--- config.mk ---
export PLATFORM = ihp-sg13g2
export DESIGN_NAME = cpu_ctrl_seq
export DESIGN_NICKNAME = d
export VERILOG_FILES = /design/src/rtl/cpu_ctrl_seq.sv
export SDC_FILE = /design/constraint.sdc
export NUM_CORES = 1
export LEC_CHECK = 0
export BUFFER_PORTS_ARGS = -buffer_cell sg13g2_buf_2
export CORE_AREA = 25 25 88 91
export DETAILED_ROUTE_END_ITERATION = 10
export DIE_AREA = 0 0 113 116
export GPL_TIMING_DRIVEN = 0
export PLACE_DENSITY = 0.65
export SYNTH_ARGS = -nofsm -noshare
export SYNTH_HDL_FRONTEND = slang
export SYNTH_SLANG_ARGS = --single-unit
--- constraint.sdc ---
create_clock -name clk -period 2.2 [get_ports clk]
set_clock_uncertainty 0.1 [all_clocks]
set_input_delay 0.11 -clock clk [delete_from_list [all_inputs] [get_ports clk]]
set_output_delay 0.11 -clock clk [all_outputs]
set_load 0.02 [all_outputs]
--- src/rtl/cpu_ctrl_seq.sv ---
// Instruction sequencer for the 8-bit accumulator CPU.
// Walks each instruction through fetch/decode/execute phases, waits on the
// multicycle float adder for ADD, and handles halt/resume and adder timeout.
module cpu_ctrl_seq #(
  parameter int ADD_WAIT_MAX = 15,
  parameter int CNT_W        = 8
) (
  input  logic       clk,
  input  logic       rst,
  input  logic [2:0] opcode,
  input  logic       is_zero,
  input  logic       alu_done,
  input  logic       run,
  output logic       sel,
  output logic       rd,
  output logic       wr,
  output logic       ld_ir,
  output logic       ld_ac,
  output logic       inc_pc,
  output logic       ld_pc,
  output logic       data_e,
  output logic       alu_start,
  output logic       halt,
  output logic       add_timeout,
  output logic [3:0] phase
);

  localparam logic [2:0] OPC_HLT = 3'b000;
  localparam logic [2:0] OPC_SKZ = 3'b001;
  localparam logic [2:0] OPC_ADD = 3'b010;
  localparam logic [2:0] OPC_AND = 3'b011;
  localparam logic [2:0] OPC_XOR = 3'b100;
  localparam logic [2:0] OPC_LDA = 3'b101;
  localparam logic [2:0] OPC_STO = 3'b110;
  localparam logic [2:0] OPC_JMP = 3'b111;

  localparam logic [CNT_W-1:0] WAIT_LAST = CNT_W'(ADD_WAIT_MAX - 1);

  typedef enum logic [3:0] {
    ST_INST_ADDR  = 4'd0,
    ST_INST_FETCH = 4'd1,
    ST_INST_LOAD  = 4'd2,
    ST_IDLE       = 4'd3,
    ST_OP_ADDR    = 4'd4,
    ST_OP_FETCH   = 4'd5,
    ST_ALU_OP     = 4'd6,
    ST_STORE      = 4'd7,
    ST_ALU_WAIT   = 4'd8,
    ST_HALTED     = 4'd9
  } state_t;

  state_t           state_q, state_d;
  logic [CNT_W-1:0] cnt_q, cnt_d;
  logic             add_timeout_q, add_timeout_d;
  logic             aluop;

  assign aluop = (opcode == OPC_ADD) || (opcode == OPC_AND) ||
                 (opcode == OPC_XOR) || (opcode == OPC_LDA);

  // Next-state, adder wait counter and sticky timeout flag.
  always_comb begin
    state_d       = state_q;
    cnt_d         = cnt_q;
    add_timeout_d = add_timeout_q;
    case (state_q)
      ST_INST_ADDR:  state_d = ST_INST_FETCH;
      ST_INST_FETCH: state_d = ST_INST_LOAD;
      ST_INST_LOAD:  state_d = ST_IDLE;
      ST_IDLE:       state_d = ST_OP_ADDR;
      ST_OP_ADDR:    state_d = (opcode == OPC_HLT) ? ST_HALTED : ST_OP_FETCH;
      ST_OP_FETCH:   state_d = ST_ALU_OP;
      ST_ALU_OP:     state_d = (opcode == OPC_ADD) ? ST_ALU_WAIT : ST_STORE;
      ST_ALU_WAIT: begin
        if (alu_done) begin
          state_d = ST_STORE;
          cnt_d   = '0;
        end else if (cnt_q == WAIT_LAST) begin
          state_d       = ST_HALTED;
          add_timeout_d = 1'b1;
          cnt_d         = '0;
        end else begin
          cnt_d = cnt_q + 1'b1;
        end
      end
      ST_STORE:      state_d = ST_INST_ADDR;
      ST_HALTED: begin
        if (run && !add_timeout_q) state_d = ST_INST_ADDR;
      end
      default: begin
        state_d = ST_INST_ADDR;
        cnt_d   = '0;
      end
    endcase
  end

  // Sequencer state registers; reset aborts any instruction in flight.
  always_ff @(posedge clk or posedge rst) begin
    if (rst) begin
      state_q       <= ST_INST_ADDR;
      cnt_q         <= '0;
      add_timeout_q <= 1'b0;
    end else begin
      state_q       <= state_d;
      cnt_q         <= cnt_d;
      add_timeout_q <= add_timeout_d;
    end
  end

  // Control decode from the current phase and the instruction in IR.
  always_comb begin
    sel       = 1'b0;
    rd        = 1'b0;
    wr        = 1'b0;
    ld_ir     = 1'b0;
    ld_ac     = 1'b0;
    inc_pc    = 1'b0;
    ld_pc     = 1'b0;
    data_e    = 1'b0;
    alu_start = 1'b0;
    halt      = 1'b0;
    case (state_q)
      ST_INST_ADDR: sel = 1'b1;
      ST_INST_FETCH: begin
        sel = 1'b1;
        rd  = 1'b1;
      end
      ST_INST_LOAD, ST_IDLE: begin
        sel   = 1'b1;
        rd    = 1'b1;
        ld_ir = 1'b1;
      end
      ST_OP_ADDR:  inc_pc = 1'b1;
      ST_OP_FETCH: rd = aluop;
      ST_ALU_OP: begin
        rd        = aluop;
        inc_pc    = (opcode == OPC_SKZ) && is_zero;
        ld_pc     = (opcode == OPC_JMP);
        data_e    = (opcode == OPC_STO);
        alu_start = (opcode == OPC_ADD);
      end
      ST_ALU_WAIT: rd = 1'b1;
      ST_STORE: begin
        rd     = aluop;
        ld_ac  = aluop;
        ld_pc  = (opcode == OPC_JMP);
        data_e = (opcode == OPC_STO);
        wr     = (opcode == OPC_STO);
      end
      ST_HALTED: halt = 1'b1;
      default: ;
    endcase
  end

  assign add_timeout = add_timeout_q;
  assign phase       = state_q;

endmodule

## Yosys cells after proc, flatten, opt, wreduce, memory -nomap -nowiden

Index checks and enable logic that the tools add are counted.
Widths: inputs -> output; s select.

- Add/sub/neg operators: 1
- Equality and inequality tests: 19
- Muxes and demuxes: 19
- Bitwise gates (word level): 1
- Reductions and logical operators: 16

Operators with widths:

| cell | number |
|---|---|
| $pmux 4 s9 | 1 |
| $mux 4 | 5 |
| $eq 4x3->1 const B | 4 |
| $mux 8 | 2 |
| $pmux 8 s2 | 1 |
| $eq 3x3->1 const B | 4 |
| $reduce_or 9->1 | 1 |
| $add 8x1->8 const B | 1 |
| $eq 4x2->1 const B | 2 |
| $eq 4x4->1 const B | 2 |
| $eq 8x4->1 const B | 1 |
| $mux 1 | 8 |
| $reduce_or 4->1 | 2 |
| $eq 3x2->1 const B | 2 |
| $eq 4x1->1 const B | 1 |
| $logic_not 4->1 | 1 |
| $pmux 1 s2 | 2 |
| $reduce_or 2->1 | 2 |
| $eq 3x1->1 const B | 1 |
| $logic_not 3->1 | 1 |
| $logic_or 1x1->1 | 3 |
| $ne 3x3->1 const B | 1 |
| $reduce_and 3->1 | 1 |
| $reduce_or 3->1 | 1 |
| 5 further kinds | 6 |

- Register bits: 13
- Input port bits: 8
- Output and inout bits: 15
- Word-level logic and storage cells: 59

## Longest topological paths before layout

Gate-level depths: netlist of the first run.

- Depth after elaboration: 5
- Mapped depth: 5
- Depth with buffers taken out: 4

## Worst setup path after synthesis of the first run

Ideal clock, no wire load.

- Path type: reg-to-output
- From: register state_q[2], in the netlist phase[2]
- To: output port wr
- Arrival time: 1.060 ns
- Data required time: 1.990 ns
- Setup slack: 0.930 ns
- Stages on the path, launching flop included: 5
- Path buffers: 1
- Cell sequence: dfrbpq_1 buf_16 nand2_1 nor4_1 and2_1

- Longest elaborated chain between the ends: 2

RTL lines:

| item | line | text |
|---|---|---|
| start, declared | 52 | `state_t state_q, state_d;` |
| start signal, assigned | 103 | `state_q <= state_d;` |
| $eq 4x3->1 | 121 | `case (state_q)` |
| $mux 1 | 121 |  |
| end, declared | 16 | `output logic wr,` |

No other way between the ends.

## Worst setup path in the final report of the first run

- From: register state_q[3], in the netlist phase[3]
- To: output port wr

Same word-level chain as after synthesis.

==> impl_results.md, run 1 <==
* Worst slew pin tran at 0.264 ns
* Arrival time reported for the critical path endpoint at 1.28 ns
* Max Root-Sink Buffers at 2
* Die ar. at 13100 µm²
* Startpoint kind of the worst setup timing path: flop
* H-tree depth at 1
* Violation count after the first detailed-routing iteration at 76
* Sequential area share after synthesis at 38.1%
* Portion of the clock cycle consumed by the worst path in the final layout at 67.5%
* Overall via count from detail_route at 877
* Die Y-Extent at 116 µm
* Setup TNS after final layout at 0 ns
* Unique cell type count in the Yosys netlist at 32
* Most common cell after layout, fill and taps aside: buf_2
* Critical path data required time at 1.99 ns
* Hold buffer count at cts at 0
* Post-DP HPWL at 2700 µm
* Max capacitance violation total at 0
* Clock tree from TritonCTS: built
* 1st-pass router iterations at 4
* Number of antenna violations at the first check in global routing at 0
* Mean instance size in the synthesized netlist at 14.9 µm²
* Most frequent cells in the layout: 27 x buf_2, 13 x dfrbpq_1, 10 x buf_1
* Total number of placement rows at 17
* Peak Freq at 0.673 GHz
* Count of state elements after synthesis at 13
* Remaining antenna violation count at 0
* Unrepaired setup endpoints after global routing: false
* Area of the core at 4010 µm²
* Initial core utilization at 41.7%
* Wire length of the first global-routing pass at 5340 µm
* Leakage power at 137 nW
* Inserted tap cell count at 0
* Growth of design area from synthesis to finish at 17.4%
* Number of buffers added by the clock tree synthesis step at 3
* Area of the mapped netlist at 1670 µm²
* Number of vias per cell after detailed routing at 6.01
* Max-slew headroom at 89.5%
* Max-fanout violation count at 0
* Buffers on Ports at 22
* Final hold vios at 0
* Worst vdd ir at 3.22 mV
* Total overflow reported by the global router at 0
* Post-CTS sizing at 0
* Number of endpoints failing setup at the final stage at 0
* Period minus WS final at 1.49 ns
* Vias in the first global route at 910
* Hold wc startpoint: run
* Number of nets in the layout at 155
* Share of layout cells above drive strength 1 at 22.6%
* Diode count at 0
* Largest net degree at the start of global routing at 9
* Number of instances in the synthesized netlist at 112
* Worst-skew pair later-pin latency at 0.17 ns
* Synth warn at 1
* Placer's final routability congestion estimate at 0.483
* Worst hold slack across all endpoints at 0.113 ns
* Global Route Usage Sum at 3.61%
* CTS root buf: buf_2
* Outcome: complete, no violations
* Drc violations at 0
* Syn Nets at 120
* Type of destination of the critical path: output port
* Class of the tightest hold or removal check: input port to flop
* Crit-path max FO at 8
* Number of setup buffers added after CTS at 0
* Final wirelength at 3250 µm
* Number of slew-limit violations in the final report at 0
* Launching point of the worst reg2reg path: phase[2]$_DFFE_PP0P_
* Start-to-end type of the worst setup path: flop to output port
* Origin of the worst setup path: phase[3]$_DFFE_PP0P_
* Clock Sinks at 13
* Avg WL per Cell at 22.2 µm
* Power per cell area at 510 nW/µm²
* Horizontal die dimension at 113 µm
* Num ports at 23
* Clock transition time at the flip-flop clock pins of the worst setup and hold paths at 0.07 ns
critical path, stage by stage (launching register included):
cell and delay (ns):
dfrbpq_1 0.20, buf_4 0.07, buf_1 0.13, buf_1 0.12, buf_1 0.15, nor4_1 0.21
and2_1 0.13, buf_2 0.10
report_power, final:
group,internal (mW),switching (mW)
clock network,0.0288,0.0465
logic,0.216,0.247
registers,0.421,0.0413
cells in the mapped netlist:
cell,number,share of area (%)
a22oi_1,2,1.3
o21ai_1,8,4.3
and3_1,4,3.0
dfrbpq_1,13,38
or3_1,2,1.5
or4_2,1,0.98
nand3_1,4,2.2
buf_1,2,0.87
a21o_1,2,1.5
nand2b_1,4,2.2
nor2b_1,7,3.8
buf_8,1,1.4
nor2_1,9,3.9
nand3b_1,1,0.76
xnor2_1,2,1.7
buf_4,1,0.87
and2_1,4,2.2
a221oi_1,2,1.7
nand4_1,6,3.9
xor2_1,2,1.7
nor4_1,2,1.3
buf_2,2,1.1
and4_1,2,1.7
buf_16,1,2.7
or2_1,3,1.6
nor2_2,1,0.65
mux2_1,3,3.3
nand2_1,5,2.2
a21oi_2,1,0.87
a21oi_1,6,3.3
inv_1,7,2.3
nor3_1,2,1.1
final cells by class:
cell class / instances / area, µm²
buffer: 7 / 116
clock buffer: 3 / 27.2
clock inverter: 1 / 5.44
fill: 249 / 2050
inverter: 7 / 38.1
multi-input combinational: 85 / 882
sequential: 13 / 637
timing repair buffer: 30 / 258
path summary, 6_finish.rpt:
kind                            slack (ns)                 endpoint  depth (start not counted)
worst max-delay path                  0.71                       wr                          7
worst min-delay path                  0.11     phase[0]$_DFFE_PP0P_                          4
worst max register to register        0.76     cnt_q[6]$_DFFE_PP0N_                          7
worst min register to register        0.22  add_timeout$_DFFE_PP0P_                          2
max in group asynchronous             1.66  add_timeout$_DFFE_PP0P_                          3
min in group asynchronous             0.24     cnt_q[6]$_DFFE_PP0N_                          3
sequential cells by signal, summed over array words and instances, names as in the netlist:
register     cells
cnt_q            8
phase            4
add_timeout      1
logic make-up (layout without fill, tap and decap cells):
family | Yosys count | count (layout) | share of synthesized area [%]
buf+inv | 14 | 48 | 9.22
mux | 3 | 3 | 3.25
flops | 13 | 13 | 38.1
xor+xnor | 4 | 4 | 3.47
compound gates | 21 | 21 | 13.0
simple gates | 57 | 57 | 33.0
metal layers:
| metal | wire length (µm) | track usage, % |
|---|---|---|
| Metal2 | 1800 | 9.04 |
| Metal3 | 1430 | 5.71 |
| Metal4 | 22 | 0 |
| Metal5 | 0 | 0 |
metrics by stage:
step	util (%)	area, µm²	total power [mW]	worst slack, ns	cells
after floorplan	-	1670	0.794	0.930	112
after global routing	49.0	1960	1.07	0.568	146
final	49.0	1960	1.00	0.715	146
after global placement	46.7	1870	0.912	1.07	134
after detailed placement	48.1	1930	0.933	0.780	142
after CTS	49.0	1960	1.01	0.695	146
(Power assumes the default switching activity.)
==> run 2, diff against run 1 <==
clock period = 1.5 ns   (was 2.2 ns; I/O delays follow)
==> impl_results.md, run 2 (synthesis results as in run 1) <==
* Metal4 routed wirelength at 30 µm (+36%)
* Overall via count from detail_route at 873 (-0.46%)
* Area of the core at 4010 µm² (unchanged)
* Unrepaired setup endpoints after global routing: false
* Setup TNS after final layout at 0 ns (unchanged)
* FILL cells at 247 (-0.80%)
* Class of the tightest hold or removal check: input port to flop
* Worst-skew pair later-pin latency at 0.17 ns (about the same)
* Startpoint kind of the worst setup timing path: flop
* Total power at 1.48 mW (+47%)
* Initial core utilization at 41.7% (unchanged)
* Final cell count without fillers at 146 (unchanged)
* Gate family responsible for the most delay along the worst path: buffers and inverters
* Worst vdd ir at 4.73 mV (+47%)
* Number of slew-limit violations in the final report at 0 (unchanged)
* Arrival time reported for the critical path endpoint at 1.34 ns (+0.06 ns)
* Post-DP HPWL at 2700 µm (unchanged)
* Global Route Usage Sum at 3.61% (unchanged)
* Leakage power at 136 nW (-0.54%)
* Start-to-end type of the worst setup path: flop to flop
* Number of nets in the layout at 155 (unchanged)
* Power per cell area at 744 nW/µm² (+46%)
* Crit-path max FO at 8 (unchanged)
* Max Root-Sink Buffers at 2 (unchanged)
* Clock transition time at the flip-flop clock pins of the worst setup and hold paths at 0.07 ns (about the same)
* Most frequent cells in the layout: 29 x buf_2, 13 x dfrbpq_1
* Total number of placement rows at 17 (unchanged)
* Die ar. at 13100 µm² (unchanged)
* Drc violations at 0 (unchanged)
* Post-Route Utilization at 49.5% (+0.54 points)
* Number of setup buffers added after CTS at 0 (unchanged)
* Period minus WS final at 1.38 ns
* Register with the highest flop count: cnt_q
* Metal4 GRT Util at 0% (unchanged)
* Worst slew pin tran at 0.267 ns (+0.00264 ns)
* H-tree depth at 1 (unchanged)
* Avg WL per Cell at 22.2 µm (-0.22%)
* Max capacitance violation total at 0 (unchanged)
* Die Y-Extent at 116 µm (unchanged)
* Buf+Inv Stages, Crit Path at 3 (-2)
* Max-fanout violation count at 0 (unchanged)
* Buffers on Ports at 22 (unchanged)
* Horizontal die dimension at 113 µm (unchanged)
* Most common cell after layout, fill and taps aside: buf_2
* Critical path data required time at 1.46 ns (-0.53 ns)
* Diode count at 0 (unchanged)
* Clock tree from TritonCTS: built
* 1st-pass router iterations at 4 (unchanged)
* Largest net degree at the start of global routing at 9 (unchanged)
* Max-slew headroom at 89.4% (-0.11 points)
* Placer's final routability congestion estimate at 0.483 (unchanged)
* Num ports at 23 (unchanged)
* Type of destination of the critical path: flop
* Metal2 WL at 1800 µm (+0.17%)
* Outcome: complete, no violations
* CTS root buf: buf_2
* Violation count after the first detailed-routing iteration at 85 (+12%)
* Most used routing layer in global routing: Metal2
* Number of vias per cell after detailed routing at 5.98 (-0.46%)
* Crit path largest cell delay at 0.23 ns (+0.02 ns)
* Post-Place Cells at 142 (unchanged)
* Metal2 track demand over resource at 9.04% (unchanged)
* Share of layout cells above drive strength 1 at 26.0% (+3.4 points)
* Clock Sinks at 13 (unchanged)
* Growth of design area from synthesis to finish at 18.7%
* Number of antenna violations at the first check in global routing at 0 (unchanged)
* Wire length of the first global-routing pass at 5340 µm (unchanged)
* Slowest CP cell: dfrbpq_1
* Portion of the clock cycle consumed by the worst path in the final layout at 92.3%
* Vias in the first global route at 910 (unchanged)
* Flip-flop count of the largest register, all copies and words added at 8 (unchanged)
* Inserted tap cell count at 0 (unchanged)
* Peak Freq at 0.722 GHz
* Final wirelength at 3240 µm (-0.22%)
* Remaining antenna violation count at 0 (unchanged)
* Metal3 global-route usage at 5.71% (unchanged)
* Total overflow reported by the global router at 0 (unchanged)
* Number of buffers added by the clock tree synthesis step at 3 (unchanged)
* Cell-by-cell trace of the critical path: buf_8, buf_1, nor2_2, a21oi_2, buf_2, nand4_1, mux2_1
* Number of endpoints failing setup at the final stage at 0 (unchanged)
* Metal3 WL post-DR at 1410 µm (-1.3%)
* Final hold vios at 0 (unchanged)
[run 2: repair_timing]
action,in CTS,in global routing
gates resized for setup,0,5
hold buffers,0,0
setup endpoints to repair,0,7
[run 2: per-layer routing]
metal   vias up  share of wire [%]
Metal3       10                 43
Metal1      469                  -
Metal5        -                  0
Metal4        0               0.93
Metal2      394                 56
[run 2: per-stage QoR]
| stage | instance area [µm²] | hold WS, ns | setup slack [ns] |
|---|---|---|---|
| 6_report | 1980 | 0.0727 | 0.115 |
| 5_1_grt | 1980 | 0.0825 | 0.00737 |
| 4_1_cts | 1960 | 0.0722 | 0.0296 |
| 3_5_place_dp | 1930 | 0.201 | 0.0796 |
| 3_3_place_gp | 1870 | 0.184 | 0.372 |
| 2_1_floorplan | 1670 | 0.121 | 0.265 |
[run 2: where the power goes]
group / internal (mW) / total (mW) / switching [mW]
logic: 0.321 / 0.687 / 0.366
registers: 0.618 / 0.679 / 0.0611
clock network: 0.0422 / 0.110 / 0.0677
[run 2: worst register-to-register path: cells and delay by family, from the launching register on]
kind | cells | stage delay, ns
muxes | 1 | 0.15
DFF | 1 | 0.23
AOI/OAI and AO/OA | 1 | 0.10
and+or+nand+nor | 2 | 0.29
buffers and inverters | 3 | 0.40
[run 2: final timing paths]
kind,from,cells past startpoint,slack (ns),end
max,phase[1]$_DFFE_PP0P_,7,0.12,cnt_q[6]$_DFFE_PP0N_
min,run,4,0.07,phase[0]$_DFFE_PP0P_
max reg2reg,phase[1]$_DFFE_PP0P_,7,0.12,cnt_q[6]$_DFFE_PP0N_
min reg2reg,add_timeout$_DFFE_PP0P_,2,0.22,add_timeout$_DFFE_PP0P_
max in group asynchronous,rst,3,0.99,add_timeout$_DFFE_PP0P_
min in group asynchronous,rst,3,0.20,cnt_q[6]$_DFFE_PP0N_
[run 2: layout make-up]
class                      instances  area [µm²]  area share, %
clock buffer                       3        27.2           1.37
inverter                           7        38.1           1.92
timing repair buffer              30         261           13.2
buffer                             7         116           5.85
clock inverter                     1        5.44          0.274
multi-input combinational         85         900           45.3
sequential                        13         637           32.1
==> run 3, diff against run 2 <==
ABC_AREA = 1   (was unset)
CORE_AREA = 18 18 81 84   (was 25 25 88 91)
DIE_AREA = 0 0 99 102   (was 0 0 113 116)
PLACE_DENSITY = unset   (was 0.65)
==> impl_results.md, run 3 <==
* Worst vdd ir at 6.78 mV (+43%)
* Syn Nets at 133 (+11%)
* Vias in the first global route at 868 (-4.6%)
* Number of buffers added by the clock tree synthesis step at 3 (unchanged)
* Most used standard cell by instance count after synthesis: nand2_1
* FILL cells at 271 (+9.7%)
* Type of destination of the critical path: output port
* Buffers on Ports at 22 (unchanged)
* Number of antenna violations at the first check in global routing at 0 (unchanged)
* Horizontal die dimension at 99 µm (-12%)
* Area of the mapped netlist at 1560 µm² (-6.9%)
* Unique cell type count in the Yosys netlist at 21 (-34%)
* Top FF cell, synth: dfrbpq_1
* Number of instances in the synthesized netlist at 125 (+12%)
* Post-Place Cells at 149 (+4.9%)
* Hold buffer count at cts at 0 (unchanged)
* Overall via count from detail_route at 842 (-3.6%)
* Final cell count without fillers at 153 (+4.8%)
* Cell-by-cell trace of the critical path: inv_1, nand2_1, nor2_1, inv_1, nor2_1, nand4_1, nand2_1, buf_2
* Total overflow reported by the global router at 0 (unchanged)
* Power per cell area at 755 nW/µm² (+1.5%)
* Number of vias per cell after detailed routing at 5.50 (-8.0%)
* Peak Freq at 0.814 GHz (+13%)
* Total number of placement rows at 17 (unchanged)
* Leakage power at 140 nW (+3.1%)
* Critical path data required time at 1.32 ns (-0.14 ns)
* Diode count at 0 (unchanged)
* Register area at 637 µm² (unchanged)
* Die ar. at 10100 µm² (-23%)
* Crit path largest cell delay at 0.23 ns (about the same)
* Final wirelength at 2930 µm (-9.7%)
* H-tree depth at 1 (unchanged)
* Number of setup buffers added after CTS at 0 (unchanged)
* Yosys top cell by area: dfrbpq_1
* Drc violations at 0 (unchanged)
* Wire length of the first global-routing pass at 4890 µm (-8.4%)
* CTS root buf: buf_2
* Mean instance size in the synthesized netlist at 12.5 µm² (-17%)
* Max Root-Sink Buffers at 2 (unchanged)
* Setup TNS after final layout at 0 ns (unchanged)
* Clock tree from TritonCTS: built
* Cell area reported after detailed placement at 1770 µm² (-8.3%)
* Share of Yosys cell area claimed by the top area cell type at 40.9% (+2.8 points)
* Area of the multi-input gates at 804 µm² (-11%)
* Clock Sinks at 13 (unchanged)
* Initial core utilization at 38.8% (-2.9 points)
* Period minus WS final at 1.23 ns (-0.157 ns)
* Post-DP HPWL at 2400 µm (-11%)
* 1st-pass router iterations at 4 (unchanged)
* Class of the tightest hold or removal check: input port to flop
* Max-fanout violation count at 0 (unchanged)
* Max capacitance violation total at 0 (unchanged)
* Placer's final routability congestion estimate at 0.452 (-6.5%)
* Flip-flop count of the largest register, all copies and words added at 8 (unchanged)
* Remaining antenna violation count at 0 (unchanged)
* Startpoint kind of the worst setup timing path: flop
* Share of layout cells above drive strength 1 at 21.6% (-4.5 points)
* Die Y-Extent at 102 µm (-12%)
* Worst-skew pair later-pin latency at 0.17 ns (about the same)
* Inserted tap cell count at 0 (unchanged)
* Slowest CP cell: dfrbpq_1
* Number of endpoints failing setup at the final stage at 0 (unchanged)
* Area of the core at 4010 µm² (unchanged)
* Start-to-end type of the worst setup path: flop to output port
* Register with the highest flop count: cnt_q
* Final Instance Area at 1800 µm² (-9.1%)
* Number of slew-limit violations in the final report at 0 (unchanged)
* Count of state elements after synthesis at 13 (unchanged)
* Max-slew headroom at 91.1% (+1.7 points)
* Most frequent cells in the layout: 35 x nand2_1, 25 x buf_2, 21 x inv_1
* Number of nets in the layout at 162 (+4.5%)
* Unrepaired setup endpoints after global routing: false
* Final hold vios at 0 (unchanged)
* Clock transition time at the flip-flop clock pins of the worst setup and hold paths at 0.08 ns (about the same)
* Crit-path max FO at 6 (-2)
* Avg WL per Cell at 19.1 µm (-14%)
* Total power at 1.36 mW (-7.8%)
* Worst slew pin tran at 0.224 ns (-0.0427 ns)
* Global Route Usage Sum at 4.24% (+0.64 points)
* Synth warn at 1 (unchanged)
* Most common cell after layout, fill and taps aside: nand2_1
* Most numerous cell types in the synthesized netlist: 35 x nand2_1, 20 x inv_1, 13 x dfrbpq_1
* Arrival time reported for the critical path endpoint at 1.05 ns (-0.29 ns)
* Top post-synthesis cells by area: dfrbpq_1 41%, nand2_1 16%, inv_1 7.0%
* Violation count after the first detailed-routing iteration at 109 (+28%)
* Growth of design area from synthesis to finish at 15.9%
* Sequential area share after synthesis at 40.9% (+2.8 points)
* Num ports at 23 (unchanged)
* Portion of the clock cycle consumed by the worst path in the final layout at 81.9% (-10 points)
* Post-CTS sizing at 0 (unchanged)
* Largest net degree at the start of global routing at 9 (unchanged)
* Worst hold slack across all endpoints at 0.0286 ns (-0.0441 ns)
* Outcome: complete, no violations
## run 3: per-layer routing
metal,wire length (µm),up-vias,GRT usage [%]
Metal1,-,466,-
Metal2,1690,372,11.2
Metal5,0,-,0
Metal3,1210,4,6.24
Metal4,23,0,0
## run 3: metrics by stage
step	setup slack [ns]	utilization, %
finish	0.272	45.0
global route	0.0977	45.0
CTS	0.264	45.0
detailed placement	0.439	44.2
global placement	0.455	43.8
floorplan	0.399	-
## run 3: final timing paths
check,cells after the start,slack (ns),from,end
worst max-delay path,8,0.27,phase[3]$_DFFE_PP0P_,inc_pc
worst min-delay path,3,0.03,alu_done,phase[1]$_DFFE_PP0P_
worst max register to register,7,0.42,phase[0]$_DFFE_PP0P_,cnt_q[3]$_DFFE_PP0N_
worst min register to register,1,0.22,add_timeout$_DFFE_PP0P_,add_timeout$_DFFE_PP0P_
max in group asynchronous,3,1.01,rst,cnt_q[6]$_DFFE_PP0N_
min in group asynchronous,3,0.19,rst,cnt_q[1]$_DFFE_PP0N_
## run 3: worst max-delay path: cells and delay by family (launching register included)
kind / cells / cell delay, ns
DFF: 1 / 0.23
and+or+nand+nor: 5 / 0.40
buffers and inverters: 3 / 0.24
## run 3: kinds of logic (layout without fill, tap and decap cells)
| kind of cell | Yosys count | in the layout | share of synthesized area (%) |
|---|---|---|---|
| AND/OR/NAND/NOR | 77 | 77 | 42.2 |
| buffers and inverters | 21 | 49 | 7.46 |
| flip-flops | 13 | 13 | 40.9 |
| AO/OA/AOI/OAI | 11 | 11 | 6.64 |
| XOR/XNOR | 3 | 3 | 2.80 |
## run 3: cell type report
cell class,instances,share of cell area (%)
Multi-Input combinational cell,91,44.6
Clock buffer,3,1.51
Timing Repair Buffer,24,11.9
Sequential cell,13,35.3
Clock inverter,1,0.302
Inverter,21,6.44
## run 3: where the power goes
group / total, mW / internal (mW) / switching, mW
combinational: 0.503 / 0.197 / 0.306
clock: 0.113 / 0.0423 / 0.0708
sequential: 0.745 / 0.649 / 0.0964
